--- src/rtl/key_mux_debounce_pkg.sv ---
// Shared types and default constants for the keypad channel selector/debouncer.
package key_mux_pkg;

  typedef enum logic {
    SETTLE = 1'b0,
    TRACK  = 1'b1
  } state_e;

  localparam int DEF_N_CH   = 12;
  localparam int DEF_SEL_W  = 4;
  localparam int DEF_DB_CNT = 4;

  // Default keypad layout: channels 0-9 are digits
  localparam int CH_SHARP = 10;
  localparam int CH_STAR  = 11;

endpackage

--- src/rtl/key_mux_debounce_if.sv ---
// Keypad-side bundle: raw key lines and select control in, clean level/pulse/status out.
interface key_mux_debounce_if
  import key_mux_pkg::*;
#(
  parameter int N_CH  = DEF_N_CH,
  parameter int SEL_W = DEF_SEL_W
);

  logic [N_CH-1:0]  d_in;
  logic [SEL_W-1:0] sel_in;
  logic             sel_load;
  logic             d_out;
  logic             d_rise;
  logic             sel_err;
  logic             settled;

  modport master (
    output d_in, sel_in, sel_load,
    input  d_out, d_rise, sel_err, settled
  );

  modport slave (
    input  d_in, sel_in, sel_load,
    output d_out, d_rise, sel_err, settled
  );

endinterface

--- src/rtl/key_mux_debounce_debounce.sv ---
// Single-bit stability counter: settles after a restart, then tracks level changes
// of the selected line and flags accepted rising edges.
module key_debounce
  import key_mux_pkg::*;
#(
  parameter int DB_CNT = DEF_DB_CNT
) (
  input  logic clk,
  input  logic rst_n,
  input  logic s_i,
  input  logic restart_i,
  input  logic track_i,
  output logic level_o,
  output logic rise_o,
  output logic done_o
);

  localparam int CNT_W = $clog2(DB_CNT + 1);
  localparam logic [CNT_W-1:0] LAST = CNT_W'(DB_CNT - 1);

  logic [CNT_W-1:0] cnt_q, cnt_d;
  logic             level_q, level_d;
  logic             rise_q, rise_d;

  always_comb begin
    cnt_d   = cnt_q;
    level_d = level_q;
    rise_d  = 1'b0;
    done_o  = 1'b0;
    if (restart_i) begin
      cnt_d   = '0;
      level_d = 1'b0;
    end else if (!track_i) begin
      // Settling exit adopts the current level silently, so a channel switch never fakes a press
      if (cnt_q == LAST) begin
        level_d = s_i;
        cnt_d   = '0;
        done_o  = 1'b1;
      end else begin
        cnt_d = cnt_q + CNT_W'(1);
      end
    end else if (s_i == level_q) begin
      cnt_d = '0;
    end else if (cnt_q == LAST) begin
      level_d = s_i;
      cnt_d   = '0;
      rise_d  = s_i;
    end else begin
      cnt_d = cnt_q + CNT_W'(1);
    end
  end

  always_ff @(posedge clk) begin
    if (!rst_n) begin
      cnt_q   <= '0;
      level_q <= 1'b0;
      rise_q  <= 1'b0;
    end else begin
      cnt_q   <= cnt_d;
      level_q <= level_d;
      rise_q  <= rise_d;
    end
  end

  assign level_o = level_q;
  assign rise_o  = rise_q;

endmodule

--- src/rtl/key_mux_debounce.sv ---
// Keypad front end: synchronises all key lines, selects one by a registered index
// and debounces it into a clean level plus a one-cycle press pulse.
module key_mux_debounce
  import key_mux_pkg::*;
#(
  parameter int N_CH   = DEF_N_CH,
  parameter int SEL_W  = DEF_SEL_W,
  parameter int DB_CNT = DEF_DB_CNT
) (
  input logic clk,
  input logic rst_n,
  key_mux_debounce_if.slave bus
);

  localparam logic [SEL_W:0] N_CH_EXT = (SEL_W + 1)'(N_CH);

  logic [N_CH-1:0]  sync1_q, sync2_q;
  logic [SEL_W-1:0] sel_q;
  logic             sel_err_q;
  state_e           state_q, state_d;
  logic             s;
  logic             track;
  logic             done;
  logic             level;
  logic             rise;

  always_ff @(posedge clk) begin
    if (!rst_n) begin
      sync1_q <= '0;
      sync2_q <= '0;
    end else begin
      sync1_q <= bus.d_in;
      sync2_q <= sync1_q;
    end
  end

  always_ff @(posedge clk) begin
    if (!rst_n) begin
      sel_q     <= '0;
      sel_err_q <= 1'b0;
    end else if (bus.sel_load) begin
      sel_q     <= bus.sel_in;
      sel_err_q <= ({1'b0, bus.sel_in} >= N_CH_EXT);
    end
  end

  // Compare-based mux: an out-of-range index simply matches no channel and yields 0
  always_comb begin
    s = 1'b0;
    for (int i = 0; i < N_CH; i++) begin
      if (sel_q == SEL_W'(i)) s = sync2_q[i];
    end
  end

  always_comb begin
    state_d = state_q;
    if (bus.sel_load) begin
      state_d = SETTLE;
    end else if (state_q == SETTLE && done) begin
      state_d = TRACK;
    end
  end

  always_ff @(posedge clk) begin
    if (!rst_n) state_q <= SETTLE;
    else        state_q <= state_d;
  end

  assign track = (state_q == TRACK);

  key_debounce #(
    .DB_CNT(DB_CNT)
  ) u_debounce (
    .clk      (clk),
    .rst_n    (rst_n),
    .s_i      (s),
    .restart_i(bus.sel_load),
    .track_i  (track),
    .level_o  (level),
    .rise_o   (rise),
    .done_o   (done)
  );

  assign bus.d_out   = level;
  assign bus.d_rise  = rise;
  assign bus.sel_err = sel_err_q;
  assign bus.settled = track;

endmodule

--- src/flat_wrapper.sv ---
// flat-port wrapper written by rule: the top's interface ports become plain ports
module key_mux_debounce_flat import key_mux_pkg::*;
#(
  parameter int N_CH   = DEF_N_CH,
  parameter int SEL_W  = DEF_SEL_W,
  parameter int DB_CNT = DEF_DB_CNT
)
  (clk, rst_n, bus_d_in, bus_sel_in, bus_sel_load, bus_d_out, bus_d_rise, bus_sel_err, bus_settled);
  key_mux_debounce_if #(.N_CH(N_CH), .SEL_W(SEL_W)) bus_i ();
  input logic clk;
  input logic rst_n;
  input wire logic [$bits(bus_i.d_in)-1:0] bus_d_in;
  input wire logic [$bits(bus_i.sel_in)-1:0] bus_sel_in;
  input wire logic [$bits(bus_i.sel_load)-1:0] bus_sel_load;
  output wire logic [$bits(bus_i.d_out)-1:0] bus_d_out;
  output wire logic [$bits(bus_i.d_rise)-1:0] bus_d_rise;
  output wire logic [$bits(bus_i.sel_err)-1:0] bus_sel_err;
  output wire logic [$bits(bus_i.settled)-1:0] bus_settled;
  assign bus_i.d_in = bus_d_in;
  assign bus_i.sel_in = bus_sel_in;
  assign bus_i.sel_load = bus_sel_load;
  assign bus_d_out = bus_i.d_out;
  assign bus_d_rise = bus_i.d_rise;
  assign bus_sel_err = bus_i.sel_err;
  assign bus_settled = bus_i.settled;
  key_mux_debounce #(.N_CH(N_CH), .SEL_W(SEL_W), .DB_CNT(DB_CNT)) u_core (.clk(clk), .rst_n(rst_n), .bus(bus_i));
endmodule
--- config.mk ---
export PLATFORM = asap7
export DESIGN_NAME = key_mux_debounce_flat
export DESIGN_NICKNAME = d
export VERILOG_FILES = /design/src/rtl/key_mux_debounce_pkg.sv /design/src/rtl/key_mux_debounce_if.sv /design/src/rtl/key_mux_debounce_debounce.sv /design/src/rtl/key_mux_debounce.sv /design/src/flat_wrapper.sv
export SDC_FILE = /design/constraint.sdc
export NUM_CORES = 1
export LEC_CHECK = 0
export ABC_AREA = 1
export BUFFER_PORTS_ARGS = -buffer_cell BUFx4_ASAP7_75t_R
export CORE_AREA = 2.5 2.5 8.3 8.5
export CORNER = TC
export CTS_CLUSTER_DIAMETER = 20
export DETAILED_ROUTE_END_ITERATION = 6
export DIE_AREA = 0 0 10.8 11
export PLACE_DENSITY = 0.92
export SLEW_MARGIN = 40
export SYNTH_ARGS = -nofsm -noshare
export SYNTH_HDL_FRONTEND = slang
export SYNTH_SLANG_ARGS = --single-unit
--- constraint.sdc ---
# times in ps, capacitances in fF
create_clock -name clk -period 615 [get_ports clk]
set_input_delay 30.75 -clock clk [delete_from_list [all_inputs] [get_ports clk]]
set_output_delay 30.75 -clock clk [all_outputs]
set_load 3 [all_outputs]
==> flow_metrics.env, run 1 <==
export IMPL_nets=194
export IMPL_start_util_pct=59.9
export IMPL_r2r_cells=8
export IMPL_worstMarginPinSlew_ps=133
export IMPL_clock_latency_ps=52
export IMPL_drv_cap=0
export IMPL_io_pins=23
export IMPL_crit_fanout=8
export IMPL_avgSynthCellArea_um2=0.143
export IMPL_dp_cells=197
export IMPL_syn2layout_area_growth_pct=26.2
export IMPL_vias_per_cell=5.54
export IMPL_hold_path_class="in2reg"
export IMPL_cts_buffers_inserted=5
export IMPL_post_route_min_period_ps=261
export IMPL_post_route_util_pct=75.6
export IMPL_worstSetupStartpointType="flip-flop"
export IMPL_netlist_area_um2=19.5
export IMPL_placed_area_um2=22.5
export IMPL_final_cells=218
export IMPL_cts_tree="built"
export IMPL_synth_comb_area_leader="simple AND/OR/NAND/NOR gates"
export IMPL_reg2reg_setup_slack_ps=354
export IMPL_final_setup_viol_count=0
export IMPL_dr_pass1_iters=1
export IMPL_postSynthCellCount=136
export IMPL_min_to="u_core.sel_q[0]$_SDFFE_PN0P_"
export IMPL_route_m4_wl_um=43
export IMPL_fmax_mhz=3830
export IMPL_r2r_start="u_core.sel_q[0]$_SDFFE_PN0P_"
export IMPL_finalClockSkew_ps=4.85
export IMPL_grt_overflow=0
export IMPL_multiInputGateArea_um2=7.93
export IMPL_route_m3_wl_um=167
export IMPL_coreArea_um2=32.5
export IMPL_rsz0062_at_grt="no"
export IMPL_dr_first_iter_drc_count=0
export IMPL_leakage_nw=21.0
export IMPL_synth_xor_area_share_pct=0
export IMPL_io_buffers=22
export IMPL_grt_pass1_vias=1111
export IMPL_crit_type="reg2reg"
export IMPL_rows=21
export IMPL_diodes=0
export IMPL_cts_setup_buffers=0
export IMPL_grt_pass1_wl_um=511
export IMPL_synthSimpleGateAreaFrac_pct=24.6
export IMPL_regArea_um2=10.2
export IMPL_worstPathArrival_ps=299
export IMPL_dr_total_vias=1208
export IMPL_status="finished, final reports clean"
export IMPL_r2r_end="u_core.u_debounce.cnt_q[2]$_SDFF_PP0_"
export IMPL_track_usage_pct=3.52
export IMPL_routedWlPerCell_um=1.51
export IMPL_finalCritPeriodShare_pct=42.5
export IMPL_ant_nets=0
export IMPL_synth_compound_area_share_pct=16.2
export IMPL_hold_start="bus_sel_in[0]"
export IMPL_slew_violations=0
export IMPL_drc=0
export IMPL_min_path_cells=2
export IMPL_synth_seq_area_share_pct=52.5
export IMPL_power_density_nw_per_um2=5770
export IMPL_synth_fa_ha_area_share_pct=0
export IMPL_wl_m2_um=99
export IMPL_synth_cell_types=18
export IMPL_syn_nets=155
export IMPL_finalSetupTns_ps=0
export IMPL_drive_above_1_share_pct=39.2
export IMPL_fillCellCount=138
export IMPL_cts_resized_gates=0
export IMPL_fin_area_um2=24.5
export IMPL_die_w_um=10.8
export IMPL_end_kind="flip-flop"
export IMPL_drt_total_wl_um=329
export IMPL_dp_hpwl_um=254
export IMPL_root_buffer="BUFx2"
export IMPL_yosys_warnings=1
export IMPL_total_power_mw=0.142
export IMPL_slew_headroom_pct=58.5
export IMPL_clk_pin_slew_ps=32
export IMPL_required_ps=653
export IMPL_routabilityCongestion=0.480
export IMPL_finalHoldViolCount=0
export IMPL_die_area_um2=119
export IMPL_grt_max_degree=15
export IMPL_vdd_drop_max_uv=2930
export IMPL_die_h_um=11
export IMPL_htreeDepth=2
export IMPL_clock_sinks=35
export IMPL_synth_ff_latch_count=35
export IMPL_cts_path_max_buffers=2
-- how the worst max path moves through the flow --
stage	endpoint	slack, ps	start	depth (start not counted)
after floorplan	u_core.u_debounce.cnt_q[0]$_SDFF_PP0_	396	u_core.sel_q[3]$_SDFFE_PN0P_	7
after global placement	u_core.u_debounce.cnt_q[1]$_SDFF_PP0_	355	rst_n	6
after detailed placement	u_core.u_debounce.cnt_q[2]$_SDFF_PP0_	344	rst_n	6
after CTS	u_core.u_debounce.cnt_q[1]$_SDFF_PP0_	355	u_core.sel_q[0]$_SDFFE_PN0P_	8
after global routing	u_core.u_debounce.cnt_q[2]$_SDFF_PP0_	345	u_core.sel_q[0]$_SDFFE_PN0P_	8
final	u_core.u_debounce.cnt_q[2]$_SDFF_PP0_	354	u_core.sel_q[0]$_SDFFE_PN0P_	8
-- final cells by class --
type | count | share of cell area, %
multi-input combinational | 80 | 32.3
timing repair buffer | 35 | 13.0
tap | 42 | 4.99
sequential | 35 | 41.6
inverter | 18 | 3.68
clock buffer | 8 | 4.40
-- logic make-up (layout without fill, tap and decap cells) --
group                  Yosys count  after routing
AO/OA/AOI/OAI                   27             27
buffers and inverters           21             61
flip-flops                      35             35
AND/OR/NAND/NOR                 53             53
-- cell usage after synthesis --
cell | count | area [µm²]
AND2x2 | 17 | 1.49
AND3x1 | 2 | 0.175
AO22x1 | 4 | 0.525
AO32x1 | 1 | 0.117
AOI21x1 | 12 | 1.40
BUFx12f | 1 | 0.262
BUFx2 | 2 | 0.146
DFFHQNx1 | 35 | 10.2
INVx1 | 16 | 0.700
INVx2 | 1 | 0.0583
INVx8 | 1 | 0.146
NAND2x1 | 8 | 0.700
NAND3x1 | 2 | 0.321
NOR2x1 | 19 | 1.66
OA21x2 | 4 | 0.408
OAI21x1 | 6 | 0.700
OR2x2 | 3 | 0.262
OR3x1 | 2 | 0.175
-- per-stage QoR --
stage | setup slack [ps] | hold slack, ps
after global routing | 345 | 0.452
after CTS | 355 | 0.00251
after detailed placement | 344 | 49.2
final | 354 | 4.65
after global placement | 355 | 49.1
after floorplan | 396 | 36.8
-- power by group --
part	switching (mW)	internal, mW	total, mW
clock	0.0224	0.0327	0.0551
sequential	0.00219	0.0692	0.0714
combinational	0.00693	0.00812	0.0151
total	0.0315	0.110	0.142
-- routing by layer --
metal	GRT usage [%]	part of all wire (%)	vias up
M4	2.96	13	22
M5	1.84	5.8	0
M2	5.83	30	614
M7	0	0	-
M3	6.79	51	68
M6	0	0	0
M1	-	-	504
-- registers in the layout, summed over array words and instances (netlist names) --
signal and flops:
u_core.u_debounce.level_o 1, u_core.sel_q 4, u_core.bus.settled 1, u_core.bus.sel_err 1
u_core.u_debounce.rise_o 1, u_core.sync1_q 12, u_core.sync2_q 12, u_core.u_debounce.cnt_q 3
-- worst max-delay path: stages (launching register included) --
cell and delay, ps:
DFFHQNx1 103, INVx8 21, NOR2x1 18, INVx1 12, NAND2x1 15, AOI21x1 13, OAI21x1 23, AOI21x1 22
AOI21x1 17
-- cell usage in the layout, fill, tap and decap left out, types with 2 or more instances in the layout --
cell / instances
OAI21x1: 6
OR2x2: 3
NAND2x1: 8
OA21x2: 4
BUFx4: 22
AOI21x1: 12
INVx1: 16
OR3x1: 2
AND2x2: 17
AND3x1: 2
NOR2x1: 19
AO22x1: 4
DFFHQNx1: 35
BUFx2: 19
NAND3x1: 2
-- what timing repair did --
item,CTS,global route
hold endpoints to repair,5,8
hold buffers,5,8
setup endpoints to repair,0,0
Note: power is estimated with default switching activity, not from simulation.
==> run 2, diff against run 1 <==
--- a/config.mk
+++ b/config.mk
@@ -5,14 +5,14 @@
 export SDC_FILE = /design/constraint.sdc
 export NUM_CORES = 1
 export LEC_CHECK = 0
-export ABC_AREA = 1
+export ABC_AREA = 0
 export BUFFER_PORTS_ARGS = -buffer_cell BUFx4_ASAP7_75t_R
-export CORE_AREA = 2.5 2.5 8.3 8.5
+export CORE_AREA = 2.5 2.5 8.7 8.9
 export CORNER = TC
 export CTS_CLUSTER_DIAMETER = 20
 export DETAILED_ROUTE_END_ITERATION = 6
-export DIE_AREA = 0 0 10.8 11
-export PLACE_DENSITY = 0.92
+export DIE_AREA = 0 0 11.2 11.4
+export PLACE_DENSITY = 0.83
 export SLEW_MARGIN = 40
 export SYNTH_ARGS = -nofsm -noshare
 export SYNTH_HDL_FRONTEND = slang
==> constraint.sdc (replaced) <==
# times in ps, capacitances in fF
create_clock -name clk -period 220 [get_ports clk]
set_input_delay 11 -clock clk [delete_from_list [all_inputs] [get_ports clk]]
set_output_delay 11 -clock clk [all_outputs]
set_load 3 [all_outputs]
==> run 2 against run 1 <==
- the flow now finishes with violations (negative setup slack)
- critical path type unchanged
- critical endpoint is now u_core.u_debounce.cnt_q[0]$_SDFF_PP0_
- largest power group unchanged
- setup slack worse by 380 ps
- clock power is 110% higher
- cell count increased by 8.7%
==> flow_metrics.env, run 2 <==
export IMPL_status="complete, but fails checks"
export IMPL_violations="negative setup slack"
export IMPL_rsz0062_at_grt="yes"
export IMPL_htreeDepth=2
export IMPL_drv_cap=0
export IMPL_vdd_drop_max_uv=4670
export IMPL_synth_xor_area_share_pct=1.82
export IMPL_final_cell_mix="35 x BUFx2, 35 x DFFHQNx1, 27 x INVx1, 25 x AND2x2, 22 x BUFx4"
export IMPL_regArea_um2=10.2
export IMPL_clk_pin_slew_ps=31
export IMPL_worstSetupStartpointType="flip-flop"
export IMPL_synth_commonest_cells="35 x DFFHQNx1, 27 x INVx1, 25 x AND2x2"
export IMPL_cts_buffers_inserted=5
export IMPL_power_density_nw_per_um2=14400
export IMPL_netlist_area_um2=18.4
export IMPL_slew_headroom_pct=83.4
export IMPL_cts_tree="built"
export IMPL_required_ps=268
export IMPL_pre_cts_slack_ps=-29.8
export IMPL_leakage_nw=22.3
export IMPL_yosysTopAreaCellShare_pct=55.5
export IMPL_biggestRegsByFlops="u_core.sync1_q: 12 flops, u_core.sync2_q: 12 flops, u_core.sel_q: 4 flops"
export IMPL_end_kind="flip-flop"
export IMPL_finalSetupTns_ps=-144
export IMPL_grt_pass1_vias=1181
export IMPL_clock_sinks=35
export IMPL_fillCellCount=158
export IMPL_dr_pass1_iters=4
export IMPL_multiInputGateArea_um2=6.56
export IMPL_postSynthCellCount=132
export IMPL_yosys_warnings=1
export IMPL_worstPathArrival_ps=299
export IMPL_yosysTopAreaCell="DFFHQNx1"
export IMPL_dr_first_iter_drc_count=43
export IMPL_clock_latency_ps=51
export IMPL_synth_most_common_cell="DFFHQNx1"
export IMPL_final_setup_viol_count=5
export IMPL_p_sw_mw=0.0828
export IMPL_dr_total_vias=1153
export IMPL_crit_type="reg2reg"
export IMPL_diodes=0
export IMPL_grt_pass1_wl_um=500
export IMPL_hold_path_class="in2reg"
export IMPL_syn_nets=151
export IMPL_synth_seq_area_share_pct=55.5
export IMPL_pwr_share_seq_pct=54.5
export IMPL_drt_total_wl_um=296
export IMPL_nets=211
export IMPL_routabilityCongestion=0.462
export IMPL_grt_max_degree=31
export IMPL_dp_hpwl_um=213
export IMPL_finalWorstSetupSlack_ps=-31.2
export IMPL_synth_area_leaders="DFFHQNx1 55%, AND2x2 12%, OA211x2 8.9%"
export IMPL_p_int_mw=0.279
export IMPL_io_buffers=22
export IMPL_total_power_mw=0.362
export IMPL_drc=0
export IMPL_finalCritPeriodShare_pct=114
export IMPL_synthArstFlopShare_pct=0
export IMPL_ant_nets=0
export IMPL_die_area_um2=128
export IMPL_syn2layout_area_growth_pct=36.2
export IMPL_cts_path_max_buffers=2
export IMPL_synth_ff_latch_count=35
export IMPL_synthFlopType="DFFHQNx1"
export IMPL_avgSynthCellArea_um2=0.139
export IMPL_synth_compound_area_share_pct=12.8
export IMPL_worstMarginPinSlew_ps=53.0
export IMPL_track_usage_pct=3.07
export IMPL_synth_cell_types=17
export IMPL_coreArea_um2=36.6
export IMPL_start_util_pct=50.3
export IMPL_vias_per_cell=4.86
export IMPL_finalClockSkew_ps=4.74
export IMPL_post_route_min_period_ps=251
export IMPL_swShare_pct=22.9
export IMPL_root_buffer="BUFx2"
export IMPL_slew_violations=0
export IMPL_die_w_um=11.2
export IMPL_crit_fanout=7
export IMPL_routedWlPerCell_um=1.25
export IMPL_grt_overflow=0
export IMPL_synth_comb_area_leader="simple AND/OR/NAND/NOR gates"
export IMPL_die_h_um=11.4
export IMPL_combPwrFrac_pct=14.2
export IMPL_fmax_mhz=3980
export IMPL_drive_above_1_share_pct=57.5
export IMPL_finalHoldViolCount=0
export IMPL_synthSimpleGateAreaFrac_pct=20.8
export IMPL_clkPwrFrac_pct=31.3
export IMPL_io_pins=23
export IMPL_synth_fa_ha_area_share_pct=0
export IMPL_rows=22
[run 2: cell count changes in the layout (fill, tap and decap cells not counted), moves of 4 or more]
| cell | change |
|---|---|
| BUFx2 | +16 |
| OAI21x1 | -6 |
| BUFx3 | +4 |
| AO22x1 | -4 |
| INVx1 | +11 |
| NOR2x1 | -15 |
| OA211x2 | +14 |
| AND2x2 | +8 |
| AOI21x1 | -12 |
[run 2: per-stage QoR]
step	std cells	utilization [%]	area [µm²]	hold slack, ps
after floorplan	132	-	18.4	17.0
after global placement	198	60.1	22.0	41.5
after detailed placement	198	60.1	22.0	41.6
after CTS	237	68.4	25.0	2.34
after global routing	237	68.5	25.1	2.39
final	237	68.5	25.1	4.58
[run 2: critical path: stages, from the launching register on]
cell and delay (ps):
DFFHQNx1 63, BUFx6f 25, INVx1 8, OA211x2 35
OR3x1 30, AO211x2 28, XNOR2x1 24, OA211x2 34
[run 2: area by class of cell]
class                      count  area share, %
clock inverter                 1          0.291
sequential                    35           40.7
multi-input combinational     65           26.2
clock buffer                   7           2.73
inverter                      27           4.71
tap                           44           5.12
timing repair buffer          58           20.2
[run 2: worst paths after layout]
check / from / end / slack [ps] / cells after the start
min: rst_n / u_core.sync2_q[7]$_SDFF_PN0_ / 5 / 2
min reg2reg: u_core.sync1_q[2]$_SDFF_PN0_ / u_core.sync2_q[2]$_SDFF_PN0_ / 55 / 2
max reg2reg: u_core.sel_q[0]$_SDFFE_PN0P_ / u_core.u_debounce.cnt_q[0]$_SDFF_PP0_ / -31 / 7
max: u_core.sel_q[0]$_SDFFE_PN0P_ / u_core.u_debounce.cnt_q[0]$_SDFF_PP0_ / -31 / 7
[run 2: cells by family (layout without fill, tap and decap cells)]
logic type / after synthesis / after routing
flip-flops: 35 / 35
XOR/XNOR: 2 / 2
AO/OA/AOI/OAI: 20 / 20
AND/OR/NAND/NOR: 43 / 43
buffers and inverters: 32 / 93
[run 2: routing by layer]
metal | vias up | global-route usage (%) | share of wire [%] | routed length, µm
M3 | 34 | 6.46 | 53 | 157
M2 | 579 | 4.57 | 31 | 93
M5 | 0 | 1.15 | 4.1 | 12
M7 | - | 0 | 0 | 0
M4 | 16 | 2.84 | 11 | 33
M6 | 0 | 0 | 0 | 0
M1 | 524 | - | - | -
[run 2: power by group through the flow]
stage	Combinational, mW	Sequential, mW	Clock (mW)
floorplan	0.0289	0.205	0
global route	0.0537	0.198	0.120
detailed placement	0.0410	0.205	0
global placement	0.0403	0.205	0
finish	0.0514	0.197	0.113
CTS	0.0508	0.197	0.115
[run 2: what timing repair did]
item                                    4_1_cts  5_1_grt
setup buffers                                 1        0
gates cloned                                  0        0
endpoints found under the setup margin        5        5
hold buffers                                 30        0
pin swaps                                     7        5
resized for setup                             0        1
hold endpoints to repair                     17        0
